--- src/rtl/li_receiver_shell.sv ---
`default_nettype none
// ============================================================================
// Module   : li_receiver_shell
// Purpose  : Receiver endpoint of a latency-insensitive link. Incoming words
//            are stored in a first-word-fall-through FIFO, handed to the core
//            with a valid/ready handshake, and upstream feedback is generated
//            as credit-return pulses ("credit") or a registered stop signal
//            ("carloni").
// Options  : LI_RX_OVERFLOW_DETECT_EN - when defined, a sticky o_overflow flag
//            records words dropped because the FIFO was full. When undefined,
//            o_overflow is tied low and no detection logic exists.
// Revision : 1.0 - initial release
// ============================================================================
module li_receiver_shell #(
   parameter int    DATA_WIDTH        = 32,
   parameter string INTERCONNECT_TYPE = "credit",
   parameter int    FIFO_DEPTH        = 8,
   parameter int    STOP_MARGIN       = 2
) (
   input  logic                          clock,
   input  logic                          reset,
   input  logic signed [DATA_WIDTH-1:0]  i_data,
   input  logic                          i_valid,
   output logic                          o_li_feedback,
   output logic signed [DATA_WIDTH-1:0]  o_data,
   output logic                          o_valid,
   input  logic                          i_ready,
   output logic [$clog2(FIFO_DEPTH):0]   o_count,
   output logic                          o_overflow
);

   localparam int          AW           = $clog2(FIFO_DEPTH);
   localparam logic [AW:0] c_DEPTH      = (AW+1)'(FIFO_DEPTH);
   localparam logic [AW:0] c_CNT_ONE    = (AW+1)'(1);
   localparam logic [AW-1:0] c_PTR_ONE  = (AW)'(1);
   localparam bit          c_IS_CREDIT  = (INTERCONNECT_TYPE == "credit");
   localparam bit          c_IS_CARLONI = (INTERCONNECT_TYPE == "carloni");

   // Reject configurations the link protocol cannot work with.
   generate
      if (!c_IS_CREDIT && !c_IS_CARLONI) begin : g_bad_type
         $error("li_receiver_shell: INTERCONNECT_TYPE must be credit or carloni");
      end
      if (FIFO_DEPTH < 2 || (FIFO_DEPTH & (FIFO_DEPTH - 1)) != 0) begin : g_bad_depth
         $error("li_receiver_shell: FIFO_DEPTH must be a power of 2, at least 2");
      end
      if (c_IS_CARLONI && (STOP_MARGIN < 1 || STOP_MARGIN >= FIFO_DEPTH)) begin : g_bad_margin
         $error("li_receiver_shell: STOP_MARGIN must be positive and below FIFO_DEPTH");
      end
   endgenerate

   logic signed [DATA_WIDTH-1:0] r_mem [FIFO_DEPTH];
   logic [AW-1:0]                r_wr_ptr;
   logic [AW-1:0]                r_rd_ptr;
   logic [AW:0]                  r_count;
   logic [AW:0]                  w_count_next;
   logic                         w_full;
   logic                         w_pop;
   logic                         w_push;
   logic                         r_feedback;

   // A push is accepted when full only if a pop frees a slot on the same edge.
   assign w_full  = (r_count == c_DEPTH);
   assign o_valid = (r_count != '0);
   assign w_pop   = o_valid & i_ready;
   assign w_push  = i_valid & (~w_full | w_pop);

   // Occupancy after the current edge; shared by the counter and carloni stop.
   always_comb begin
      w_count_next = r_count;
      if (w_push && !w_pop) begin
         w_count_next = r_count + c_CNT_ONE;
      end else if (w_pop && !w_push) begin
         w_count_next = r_count - c_CNT_ONE;
      end
   end

   // Storage array: written on accepted pushes only, contents need no reset.
   always_ff @(posedge clock) begin
      if (w_push) begin
         r_mem[r_wr_ptr] <= i_data;
      end
   end

   // Pointers and occupancy; pointers wrap naturally at the power-of-2 depth.
   always_ff @(posedge clock or negedge reset) begin
      if (!reset) begin
         r_wr_ptr <= '0;
         r_rd_ptr <= '0;
         r_count  <= '0;
      end else begin
         if (w_push) begin
            r_wr_ptr <= r_wr_ptr + c_PTR_ONE;
         end
         if (w_pop) begin
            r_rd_ptr <= r_rd_ptr + c_PTR_ONE;
         end
         r_count <= w_count_next;
      end
   end

   // Head of FIFO is always visible; it is only meaningful while o_valid=1.
   assign o_data  = r_mem[r_rd_ptr];
   assign o_count = r_count;

   generate
      if (c_IS_CARLONI) begin : g_carloni
         localparam logic [AW:0] c_STOP_THRESH = (AW+1)'(FIFO_DEPTH - STOP_MARGIN);
         // Stop upstream while the post-edge occupancy is at or above threshold.
         always_ff @(posedge clock or negedge reset) begin
            if (!reset) begin
               r_feedback <= 1'b0;
            end else begin
               r_feedback <= (w_count_next >= c_STOP_THRESH);
            end
         end
      end else begin : g_credit
         // Return one credit, one cycle after each word leaves the FIFO.
         always_ff @(posedge clock or negedge reset) begin
            if (!reset) begin
               r_feedback <= 1'b0;
            end else begin
               r_feedback <= w_pop;
            end
         end
      end
   endgenerate

   assign o_li_feedback = r_feedback;

`ifdef LI_RX_OVERFLOW_DETECT_EN
   logic w_drop;
   logic r_overflow;

   // A word arriving while full without a simultaneous pop is discarded.
   assign w_drop = i_valid & w_full & ~w_pop;

   // Sticky error flag, cleared only by reset.
   always_ff @(posedge clock or negedge reset) begin
      if (!reset) begin
         r_overflow <= 1'b0;
      end else if (w_drop) begin
         r_overflow <= 1'b1;
      end
   end

   assign o_overflow = r_overflow;

`ifndef SYNTHESIS
   a_no_drop : assert property (@(posedge clock) disable iff (!reset) !w_drop)
      else $warning("li_receiver_shell: word dropped, upstream sent into a full buffer");
`endif
`else
   assign o_overflow = 1'b0;
`endif

endmodule
`default_nettype wire

--- config.mk ---
export PLATFORM = asap7
export DESIGN_NAME = li_receiver_shell
export DESIGN_NICKNAME = d
export VERILOG_FILES = /design/src/rtl/li_receiver_shell.sv
export SDC_FILE = /design/constraint.sdc
export NUM_CORES = 1
export LEC_CHECK = 0
export BUFFER_PORTS_ARGS = -buffer_cell BUFx2_ASAP7_75t_R
export CORE_UTILIZATION = 25
export CORNER = TC
export CTS_BUF_LIST = BUFx16f_ASAP7_75t_R
export CTS_CLUSTER_SIZE = 24
export DETAILED_ROUTE_END_ITERATION = 12
export PLACE_DENSITY = 0.54
export SYNTH_ARGS = -nofsm -noshare
export SYNTH_HDL_FRONTEND = slang
export SYNTH_SLANG_ARGS = --single-unit
--- constraint.sdc ---
# times in ps, capacitances in fF
create_clock -name clock -period 410 [get_ports clock]
set_input_delay 61.5 -clock clock [delete_from_list [all_inputs] [get_ports clock]]
set_output_delay 61.5 -clock clock [all_outputs]
set_load 1 [all_outputs]
# Word-level counts from Yosys, hierarchy flattened
# Memory sizes are Yosys's and may differ from the RTL's.
# Cells that the tools add are included.
[word_totals] ff_bits=11 mem_bits_rw=256 in_bits=36 out_inout_bits=39 elab_cells=24 memories=1
[classes] add_sub_neg=4 eq_ne=1 muxes=4 bitwise_logic=4 n_reduce_logical=6
[memory_table] memory="r_mem" words=8 word_bits=32 rd=1 rd_clocked_by_memory_dff=0 wr=1 line_no="52" rtl="logic signed [DATA_WIDTH-1:0] r_mem [FIFO_DEPTH];"
[ops] op="$mux W4" n=2
[ops] op="$add A3 B1 Y3 const B" n=2
[ops] op="$add A4 B1 Y4 const B" n=1
[ops] op="$eq A4 B4 Y1 const B" n=1
[ops] op="$reduce_bool A4 Y1" n=1
[ops] op="$sub A4 B1 Y4 const B" n=1
[ops] op="$and A1 B1 Y1" n=2
[ops] op="$logic_and A1 B1 Y1" n=2
[ops] op="$logic_not A1 Y1" n=2
[ops] op="$mux W1" n=2
[ops] op="$reduce_bool A2 Y1" n=1
[ops] op="$not A1 Y1" n=1
[ops] op="$or A1 B1 Y1" n=1

# Depth between registers and ports, before layout
# Gate-level depths: netlist of run 1.
[depth] ltp_word=8 depth_mapped=8 depth_no_buf=7

# Least setup slack after synthesis of run 1
# No wires, ideal clock.
[synth_path] kind="flip-flop to flip-flop" from="register r_count[1], in the netlist o_count[1]" to="register r_count[2], in the netlist o_count[2]" arrival_time_ps=288.5 setup_slack_ps=102.6 stages_incl_launch_ff=8 n_path_buf=0 period_less_slack_ps=307.4 cell_sequence="DFFASRHQNx1 AND5x1 AO31x2 FAx1 INVx1 AND5x1 OR4x1 AO21x1"
[synth_via] elab_chain_len=7
[synth_lines] element="start: declaration" line_no="55" rtl="logic [AW:0] r_count;"
[synth_lines] element="start signal: assignment" line_no="98" rtl="r_count <= w_count_next;"
[synth_lines] element="$reduce_bool A4 Y1 or $eq A4 B4 Y1 (tied branches)" line_no="64, 63"
[synth_lines] element="$and A1 B1 Y1 or $not A1 Y1 (tied branches)" line_no="65, 66"
[synth_lines] element="$or A1 B1 Y1" line_no="66" rtl="assign w_push = i_valid & (~w_full | w_pop);"
[synth_lines] element="$and A1 B1 Y1" line_no="66"
[synth_lines] element="$logic_not A1 Y1" line_no="73" rtl="end else if (w_pop && !w_push) begin"
[synth_lines] element="$logic_and A1 B1 Y1" line_no="73"
[synth_lines] element="$reduce_bool A2 Y1 (no line)"
# Several ways; a longest one is shown, not always the timed one. The select of a mux whose other input is x is not followed.
# A chain may end at the register's enable or synchronous reset.

# Worst setup path after layout of run 1
[layout_path] from="register r_rd_ptr[1]" to="output o_data[23]"
[layout_via] elab_chain_len=1
[layout_lines] element="start: declaration" line_no="54" rtl="logic [AW-1:0] r_rd_ptr;"
[layout_lines] element="start signal: assignment" line_no="96" rtl="r_rd_ptr <= r_rd_ptr + c_PTR_ONE;"
[layout_lines] element="$mem_v2 Z8 W32"
[layout_lines] element="end: declaration" line_no="25" rtl="output logic signed [DATA_WIDTH-1:0] o_data,"
# No other way between the ends.

==> qor.csv, run 1 <==
metric,value,unit
Setup CP Type,flop to output pin,
Reg2Reg Setup Slack,64,ps
ANT cells,0,
CP endpoint,o_data[23],
Setup TNS Final,0,ps
clk sink count,267,
post-synthesis adder-cell area fraction,0.109,%
DR DRC count,0,
CTS buffer count,17,
"commonest non-fill, non-tap cells in the layout","DFFHQNx1 (256), AO21x1 (254), INVx1 (239)",
Worst R2R Start,o_count[1],
Crit. End Element,output pin,
post-synthesis simple-gate area fraction,21.9,%
worst slew pin tran,158,ps
Area Overhead vs Synth,8.83,%
Main synth FF type,DFFHQNx1,
DRT iter0 DRCs,320,
core footprint,747,µm²
Wirelength per Cell,2.77,µm
Detailed Place HPWL,2950,µm
relative slew slack,50.5,%
die area,865,µm²
synthesized area per cell,0.120,µm²
largest net degree at the start of global routing,89,
placed standard-cell area,194,µm²
Final min period,409,ps
M3 WL,2390,µm
first-pass iteration count of the detailed router,4,
R2R cell count,5,
WL M2,2190,µm
crit path from,r_rd_ptr[1],
#FFs+latches synth,267,
Mapped Area,188,µm²
Die W,29.4,µm
crit-path max FO,43,
vias in the first global route,12300,
arrival time at the worst endpoint,347,ps
CTS tree,built,
leakage power,170,nW
Die Y,29.4,µm
"FFs w/ async S/R, synth",4.12,%
worst r2r dst,r_mem[3][11],
pre-CTS setup slack,64.0,ps
layout cell share with drive strength beyond 1,23.8,%
Final Wtd Congestion,0.529,
post-route ant nets,0,
RSZ-0062 raised after global routing,false,
CP startpoint kind,flop,
FMAX,2450,MHz
XOR/XNOR share of the synthesized area,0.512,%
first-pass GRT wire length,7390,µm
Longest Clk Path Bufs,3,
"Seq/Total Area, Yosys",42.0,%
Avg Vias per Cell,7.66,
worst path required time,349,ps
post-route cell area,204,µm²
PD cells,22300,nW/µm²
port bufs,73,
clock slew at reported path FFs,16,ps
Post-layout nets,1619,
DR vias,14100,
Tot Pwr,4.56,mW
Final Hold Viols,0,
Initial Utilization,25.2,%
max_cap viols,0,
GRT overflow,0,
"most common cell after layout, fill and taps aside",DFFHQNx1,
Filler Cells Inserted,3386,
main combinational cell family by area after synthesis,compound AO/OA/AOI/OAI gates,
DRT Wirelength,5110,µm
Top Ports,75,
Final Max Tran Viols,0,
fin crit share,99.7,%
peak ir drop on the vdd network,6.26,mV
Worst-Skew Late Latency,71,ps
status,"finished, final reports clean",
Post-Synthesis Cells,1561,
Hold Path Class,primary input to asynchronous set/reset pin,
clk root buf,BUFx16f,
CTS H-tree depth,1,
synth warn,1,
clk_skew,5.83,ps
"Setup violations, final",0,
Synth cell types,32,
overall routing resource usage,6.82,%
Final WS setup,1.13,ps
M4 WL,422,µm
Min Hold Slack,7.71,ps
Compound-Gate Fraction of Synth Area,24.0,%
Row Count,101,
-- Yosys cell counts (all sizes together), types with 2 or more instances --
cell type,count,area (µm²)
AO21,323,29.3
DFFHQN,256,74.6
INV,239,10.5
AND3,161,14.1
BUF,135,11.1
NAND2,103,9.07
OA211,100,11.7
AND4,69,7.04
NOR2,67,5.86
OA21,36,3.67
OR3,34,2.97
DFFASRHQN,11,4.17
XNOR2,6,0.962
AND2,4,0.350
AND5,4,0.467
NAND3,3,0.875
OR2,2,0.175
-- cell type report --
| cell class | instances | area [µm²] | area share (%) |
|---|---|---|---|
| Tie cell | 12 | 0.525 | 0.257 |
| Clock buffer | 21 | 6.74 | 3.30 |
| Timing Repair Buffer | 127 | 12.1 | 5.94 |
| Multi-Input combinational cell | 918 | 87.3 | 42.7 |
| Clock inverter | 9 | 0.977 | 0.478 |
| Inverter | 239 | 10.5 | 5.12 |
| Tap cell | 253 | 7.38 | 3.61 |
| Sequential cell | 267 | 78.8 | 38.6 |
-- repair_timing --
item,in CTS,in global routing
setup buffers,3,3
hold buffers,1,0
endpoints found under the hold margin,11,0
gates cloned,2,2
resized for setup,17,8
pin swaps,0,2
setup endpoints to repair,32,21
-- power by group --
part,total [mW],switching (mW),internal [mW],leakage (nW)
clock network,0.670,0.306,0.364,11.7
logic,2.26,1.15,1.11,97.6
registers,1.63,0.196,1.43,60.5
total,4.56,1.65,2.91,170
-- per-layer routing --
| metal | up-vias | share of wire (%) | GRT usage [%] |
|---|---|---|---|
| M4 | 76 | 8.3 | 1.31 |
| M7 | - | 0 | 0 |
| M2 | 8027 | 43 | 17.4 |
| M3 | 781 | 47 | 13.5 |
| M5 | 0 | 2.0 | 0.973 |
| M6 | 0 | 0 | 0 |
| M1 | 5260 | - | - |
-- sequential cells by signal (all words and copies together) (netlist names) --
signal	count
o_count	4
o_li_feedback	1
r_mem	256
r_rd_ptr	3
r_wr_ptr	3
-- how the worst min path moves through the flow --
stage / start / end / slack, ps / cells after the start
floorplan: reset / o_count[0] / 40 / 0
global placement: r_mem[7][14] / r_mem[7][14] / 65 / 2
detailed placement: r_mem[7][4] / r_mem[7][4] / 65 / 2
CTS: reset / o_li_feedback / 3 / 2
global route: reset / o_li_feedback / 5 / 2
finish: reset / o_li_feedback / 8 / 2
-- logic make-up after synthesis --
group                    after synthesis
flip-flops                           267
other                                  2
AND/OR/NAND/NOR                      449
adder cells (fa/ha/maj)                1
buffers and inverters                374
AO/OA/AOI/OAI                        462
XOR/XNOR                               6
-- through the flow --
stage	util, %	std cells
after global routing	27.4	1846
after detailed placement	26.0	1805
after global placement	26.0	1805
after floorplan	-	1571
after CTS	27.2	1841
final	27.4	1846
-- critical path, cell delays in order (launching register included) --
cell         delay (ps)
DFFASRHQNx1          71
BUFx6f               28
BUFx10               31
OA211x2              58
OR3x1                29
OA21x2               19
BUFx2                20
(Power assumes the default switching activity.)
==> run 2: changes to the inputs <==
==> constraint.sdc (replaced) <==
# times in ps, capacitances in fF
create_clock -name clock -period 410 [get_ports clock]
set_input_delay 82 -clock clock [delete_from_list [all_inputs] [get_ports clock]]
set_output_delay 82 -clock clock [all_outputs]
set_load 1 [all_outputs]
==> qor.csv, run 2 (synthesis gave the netlist of run 1 again) <==
metric,value,unit,change
status,"complete, but fails checks",,
failing checks,setup timing,,
Final Wtd Congestion,0.532,,+0.59%
vias in the first global route,12300,,+0.35%
port bufs,73,,unchanged
Final Max Tran Viols,0,,unchanged
layout cell share with drive strength beyond 1,24.2,%,+0.44 points
Die W,29.4,µm,unchanged
clock slew at reported path FFs,17,ps,about the same
Die Y,29.4,µm,unchanged
PD cells,22300,nW/µm²,about the same
Final WS setup,-8.65,ps,-9.78 ps
overall routing resource usage,6.88,%,+0.056 points
clk root buf,BUFx16f,,
core footprint,747,µm²,unchanged
max_cap viols,0,,unchanged
relative slew slack,55.6,%,+5.2 points
Tot Pwr,4.58,mW,+0.53%
FMAX,2390,MHz,-2.3%
first-pass GRT wire length,7440,µm,+0.64%
CP Buf/Inv Count,3,,unchanged
Area Overhead vs Synth,9.51,%,
cts hold-fix bufs,0,,-1
Avg Vias per Cell,7.65,,-0.19%
arrival time at the worst endpoint,337,ps,-11 ps
post-route cell area,206,µm²,+0.63%
die area,865,µm²,unchanged
pre-CTS setup slack,52.8,ps,-11.2 ps
DR vias,14100,,+0.028%
CTS tree,built,,
leakage power,172,nW,+1.1%
GRT overflow,0,,unchanged
Initial Utilization,25.2,%,unchanged
clk_skew,7.83,ps,+1.99 ps
ANT cells,0,,unchanged
Crit. End Element,output pin,,
crit-path max FO,20,,-53%
Setup TNS Final,-88.1,ps,-88.1 ps
peak ir drop on the vdd network,6.92,mV,+11%
DRT iter0 DRCs,267,,-17%
Final Hold Viols,0,,unchanged
M4 WL,470,µm,+11%
Final min period,419,ps,+9.78 ps
max incr delay on CP,69,ps,-2 ps
RSZ-0062 raised after global routing,true,,
Hold Path Class,primary input to asynchronous set/reset pin,,
CP max stage cell,DFFASRHQNx1,,
placed standard-cell area,195,µm²,+0.27%
Top Ports,75,,unchanged
CTS buffer count,17,,unchanged
Wirelength per Cell,2.81,µm,+1.7%
clk sink count,267,,unchanged
DR DRC count,0,,unchanged
worst path required time,328,ps,-20 ps
post-route ant nets,0,,unchanged
Post-layout nets,1624,,+0.31%
Longest Clk Path Bufs,3,,unchanged
first-pass iteration count of the detailed router,4,,unchanged
"commonest non-fill, non-tap cells in the layout","DFFHQNx1 (256), AO21x1 (254), INVx1 (238)",,
"Cell Chain, Critical Path",BUFx6f > BUFx16f > NAND2x1 > OA211x2 > OR3x1 > OA21x2 > BUFx2,,
worst slew pin tran,142,ps,-16.5 ps
Row Count,101,,unchanged
Setup CP Type,flop to output pin,,
M3 WL,2440,µm,+1.9%
fin crit share,102,%,+2.4 points
"Setup violations, final",19,,+19
WL M2,2170,µm,-0.82%
"most common cell after layout, fill and taps aside",DFFHQNx1,,
max reg flops,256,,unchanged
"Largest delay share family, worst path",buffers and inverters,,
largest net degree at the start of global routing,74,,-17%
Detailed Place HPWL,2950,µm,about the same
CP startpoint kind,flop,,
most flop-heavy register,r_mem,,
CTS H-tree depth,1,,unchanged
DRT Wirelength,5210,µm,+1.9%
Worst-Skew Late Latency,72,ps,about the same
## run 2: cell types whose count changed in the layout (fill, tap and decap cells not counted), moves of 2 or more
cell	before	now
BUFx12f	0	8
BUFx12	2	0
INVx2	3	8
BUFx3	33	44
BUFx16f	23	21
BUFx2	74	60
NAND2x2	1	4
NAND2x1	102	99
## run 2: final cells by class
class	instances	area, µm²
fillers	3315	541
multi-input cells	918	87.5
flip-flops and latches	267	78.8
repair buffers	132	14.4
inverters	239	10.5
well taps	253	7.38
clock buffers	17	5.45
clock inverters	12	1.11
tie cells	12	0.525
## run 2: final timing paths
check / endpoint / slack [ps] / depth (start not counted) / startpoint
min in group clock: r_mem[0][26] / 42 / 2 / i_data[26]
worst max register to register: r_mem[2][10] / 52 / 5 / o_count[1]
worst max-delay path: o_data[10] / -9 / 7 / r_rd_ptr[0]
worst min-delay path: o_count[1] / 11 / 1 / reset
worst min register to register: r_mem[3][19] / 65 / 2 / r_mem[3][19]
max in group asynchronous: r_rd_ptr[2] / 372 / 1 / reset
## run 2: routing by layer
metal  track usage (%)  share of wire (%)  vias to the layer above
M7                   0                  0                        -
M6                   0                  0                        0
M5                1.16                2.4                        0
M4                1.57                9.0                       96
M3                13.6                 47                      817
M2                17.2                 42                     7966
M1                   -                  -                     5269
## run 2: through the flow
step,hold WS [ps],util (%),cells
CTS,7.31,27.2,1842
finish,11.0,27.5,1850
detailed placement,64.5,26.1,1807
floorplan,60.8,-,1571
global route,7.26,27.5,1850
global placement,64.5,26.1,1807
## run 2: where the power goes
group	switching, mW	internal [mW]
Clock	0.294	0.298
Sequential	0.198	1.44
Combinational	1.17	1.18
## run 2: repair_timing
action                                  in CTS  in global routing
gates resized for setup                     28                 30
gates cloned                                 3                  4
pin swaps                                    8                  4
setup buffers                                3                  4
endpoints found under the setup margin      32                 32
==> run 3: changes to the inputs <==
- ABC_CLOCK_PERIOD_IN_PS: default -> 410
- REMOVE_ABC_BUFFERS: default -> 1
- SKIP_LAST_GASP: default -> 1
==> qor.csv, run 3 (synthesis gave the netlist of run 1 again) <==
metric,value,unit,change
Final Hold Viols,0,,unchanged
Worst-Skew Late Latency,71,ps,about the same
DR vias,14300,,+1.0%
largest net degree at the start of global routing,70,,-5.4%
die area,865,µm²,unchanged
Final WS setup,-1.62,ps,+7.03 ps
DRT Wirelength,5250,µm,+0.92%
arrival time at the worst endpoint,330,ps,-7 ps
Min Hold Slack,12.6,ps,+1.58 ps
post-layout util,27.8,%,+0.26 points
first-pass iteration count of the detailed router,4,,unchanged
status,"complete, but fails checks",,
Worst R2R Start,o_count[1],,
Pint,2.95,mW,+1.2%
clock share of power,12.7,%,-0.2 points
final std cells w/o fill,1858,,+0.43%
worst r2r dst,r_mem[6][30],,
CP max stage cell,DFFASRHQNx1,,
Setup CP Type,flop to output pin,,
Comb pwr share,52.1,%,+0.7 points
first-pass GRT wire length,7280,µm,-2.1%
Initial Utilization,25.2,%,unchanged
most flop-heavy register,r_mem,,
clk sink count,267,,unchanged
DR DRC count,0,,unchanged
peak ir drop on the vdd network,7.96,mV,+15%
max_cap viols,0,,unchanged
ANT cells,0,,unchanged
clk_skew,7.05,ps,-0.779 ps
Hold Path Class,primary input to asynchronous set/reset pin,,
overall routing resource usage,6.73,%,-0.14 points
FMAX,2430,MHz,+1.7%
Avg Vias per Cell,7.69,,+0.56%
Setup TNS Final,-3.38,ps,+84.7 ps
"most common cell after layout, fill and taps aside",DFFHQNx1,,
"Largest delay share family, worst path",buffers and inverters,,
Longest Clk Path Bufs,3,,unchanged
Die W,29.4,µm,unchanged
failing checks,setup timing,,
placed standard-cell area,195,µm²,about the same
Area Overhead vs Synth,10.5,%,
Post-layout nets,1633,,+0.55%
DRT iter0 DRCs,274,,+2.6%
Crit. End Element,output pin,,
CP Buf/Inv Count,3,,unchanged
max reg flops,256,,unchanged
crit-path max FO,9,,-55%
pre-CTS setup slack,55.2,ps,+2.45 ps
post-route cell area,208,µm²,+0.93%
Wirelength per Cell,2.83,µm,+0.49%
clk root buf,BUFx16f,,
fin crit share,100,%,-1.7 points
sw frac,36.2,%,-0.16 points
Filler Cells Inserted,3408,,+2.8%
Detailed Place HPWL,2810,µm,-4.8%
port bufs,73,,unchanged
RSZ-0062 raised after global routing,true,,
CP startpoint kind,flop,,
Final min period,412,ps,-7.03 ps
dpl cells,1805,,-0.11%
CTS tree,built,,
Reg2Reg Setup Slack,52,ps,about the same
max incr delay on CP,70,ps,about the same
vias in the first global route,12300,,-0.26%
layout cell share with drive strength beyond 1,24.4,%,+0.13 points
Final Max Tran Viols,0,,unchanged
R2R cell count,5,,unchanged
"Cell Chain, Critical Path",BUFx6f > BUFx8 > NAND2x1 > OA211x2 > OR3x1 > OA21x2 > BUFx2,,
PD cells,22300,nW/µm²,about the same
Worst path depth,7,,unchanged
worst path required time,328,ps,about the same
Die Y,29.4,µm,unchanged
Top Ports,75,,unchanged
CTS buffer count,17,,unchanged
clock slew at reported path FFs,16,ps,about the same
"Setup violations, final",5,,-14
Row Count,101,,unchanged
GRT overflow,0,,unchanged
Final Wtd Congestion,0.532,,about the same
Tot Pwr,4.63,mW,+0.98%
CTS H-tree depth,1,,unchanged
"commonest non-fill, non-tap cells in the layout","DFFHQNx1 (256), AO21x1 (254), INVx1 (239)",,
leakage power,174,nW,+1.4%
post-route ant nets,0,,unchanged
Reg power frac,35.2,%,-0.5 points
core footprint,747,µm²,unchanged
worst slew pin tran,154,ps,+12.2 ps
relative slew slack,51.8,%,-3.8 points
NetSw,1.67,mW,+0.53%
==> run 3: changes by cell type in the layout (fill, tap and decap cells not counted), moves of 3 or more <==
cell | previous run | this run
NAND2x1 | 99 | 102
BUFx4f | 0 | 3
BUFx12f | 8 | 11
NAND2x2 | 4 | 1
BUFx2 | 60 | 73
BUFx3 | 44 | 27
==> run 3: cell type report <==
type                    instances  area, µm²  area share [%]
inverters                     239       10.5            5.05
flip-flops and latches        267       78.8            38.0
tie cells                      12      0.525           0.253
clock inverters                11       1.21           0.583
multi-input cells             918       87.3            42.1
well taps                     253       7.38            3.55
clock buffers                  17       5.45            2.63
repair buffers                141       16.4            7.88
==> run 3: worst max-delay path by stage <==
stage                start            to
2_1_floorplan  r_rd_ptr[1]    o_data[10]
3_3_place_gp       i_ready  r_mem[5][14]
3_5_place_dp       i_ready  r_mem[5][14]
4_1_cts        r_rd_ptr[0]    o_data[23]
5_1_grt        r_rd_ptr[0]     o_data[7]
6_report       r_rd_ptr[0]    o_data[21]
==> run 3: repair_timing <==
action                                  4_1_cts  5_1_grt
endpoints found under the setup margin       32       32
gates resized for setup                      20       34
gates cloned                                  5       14
setup buffers                                 3        4
pin swaps                                     2        8
hold buffers                                  0        0
==> run 3: power groups by stage <==
| stage | Combinational [mW] | Clock (mW) | Sequential [mW] |
|---|---|---|---|
| 2_1_floorplan | 1.44 | 0 | 1.78 |
| 3_3_place_gp | 2.18 | 0 | 1.66 |
| 3_5_place_dp | 2.19 | 0 | 1.66 |
| 4_1_cts | 2.27 | 0.592 | 1.63 |
| 5_1_grt | 2.53 | 0.615 | 1.65 |
| 6_report | 2.41 | 0.587 | 1.63 |
==> run 3: routing by layer <==
| metal | part of all wire (%) | wire [µm] | GRT usage (%) | vias up |
|---|---|---|---|---|
| M6 | 0 | 0 | 0 | 0 |
| M5 | 1.7 | 90 | 0.926 | 0 |
| M1 | - | - | - | 5285 |
| M3 | 46 | 2410 | 13.2 | 916 |
| M4 | 9.4 | 492 | 1.50 | 79 |
| M7 | 0 | 0 | 0 | - |
| M2 | 43 | 2260 | 17.1 | 8009 |
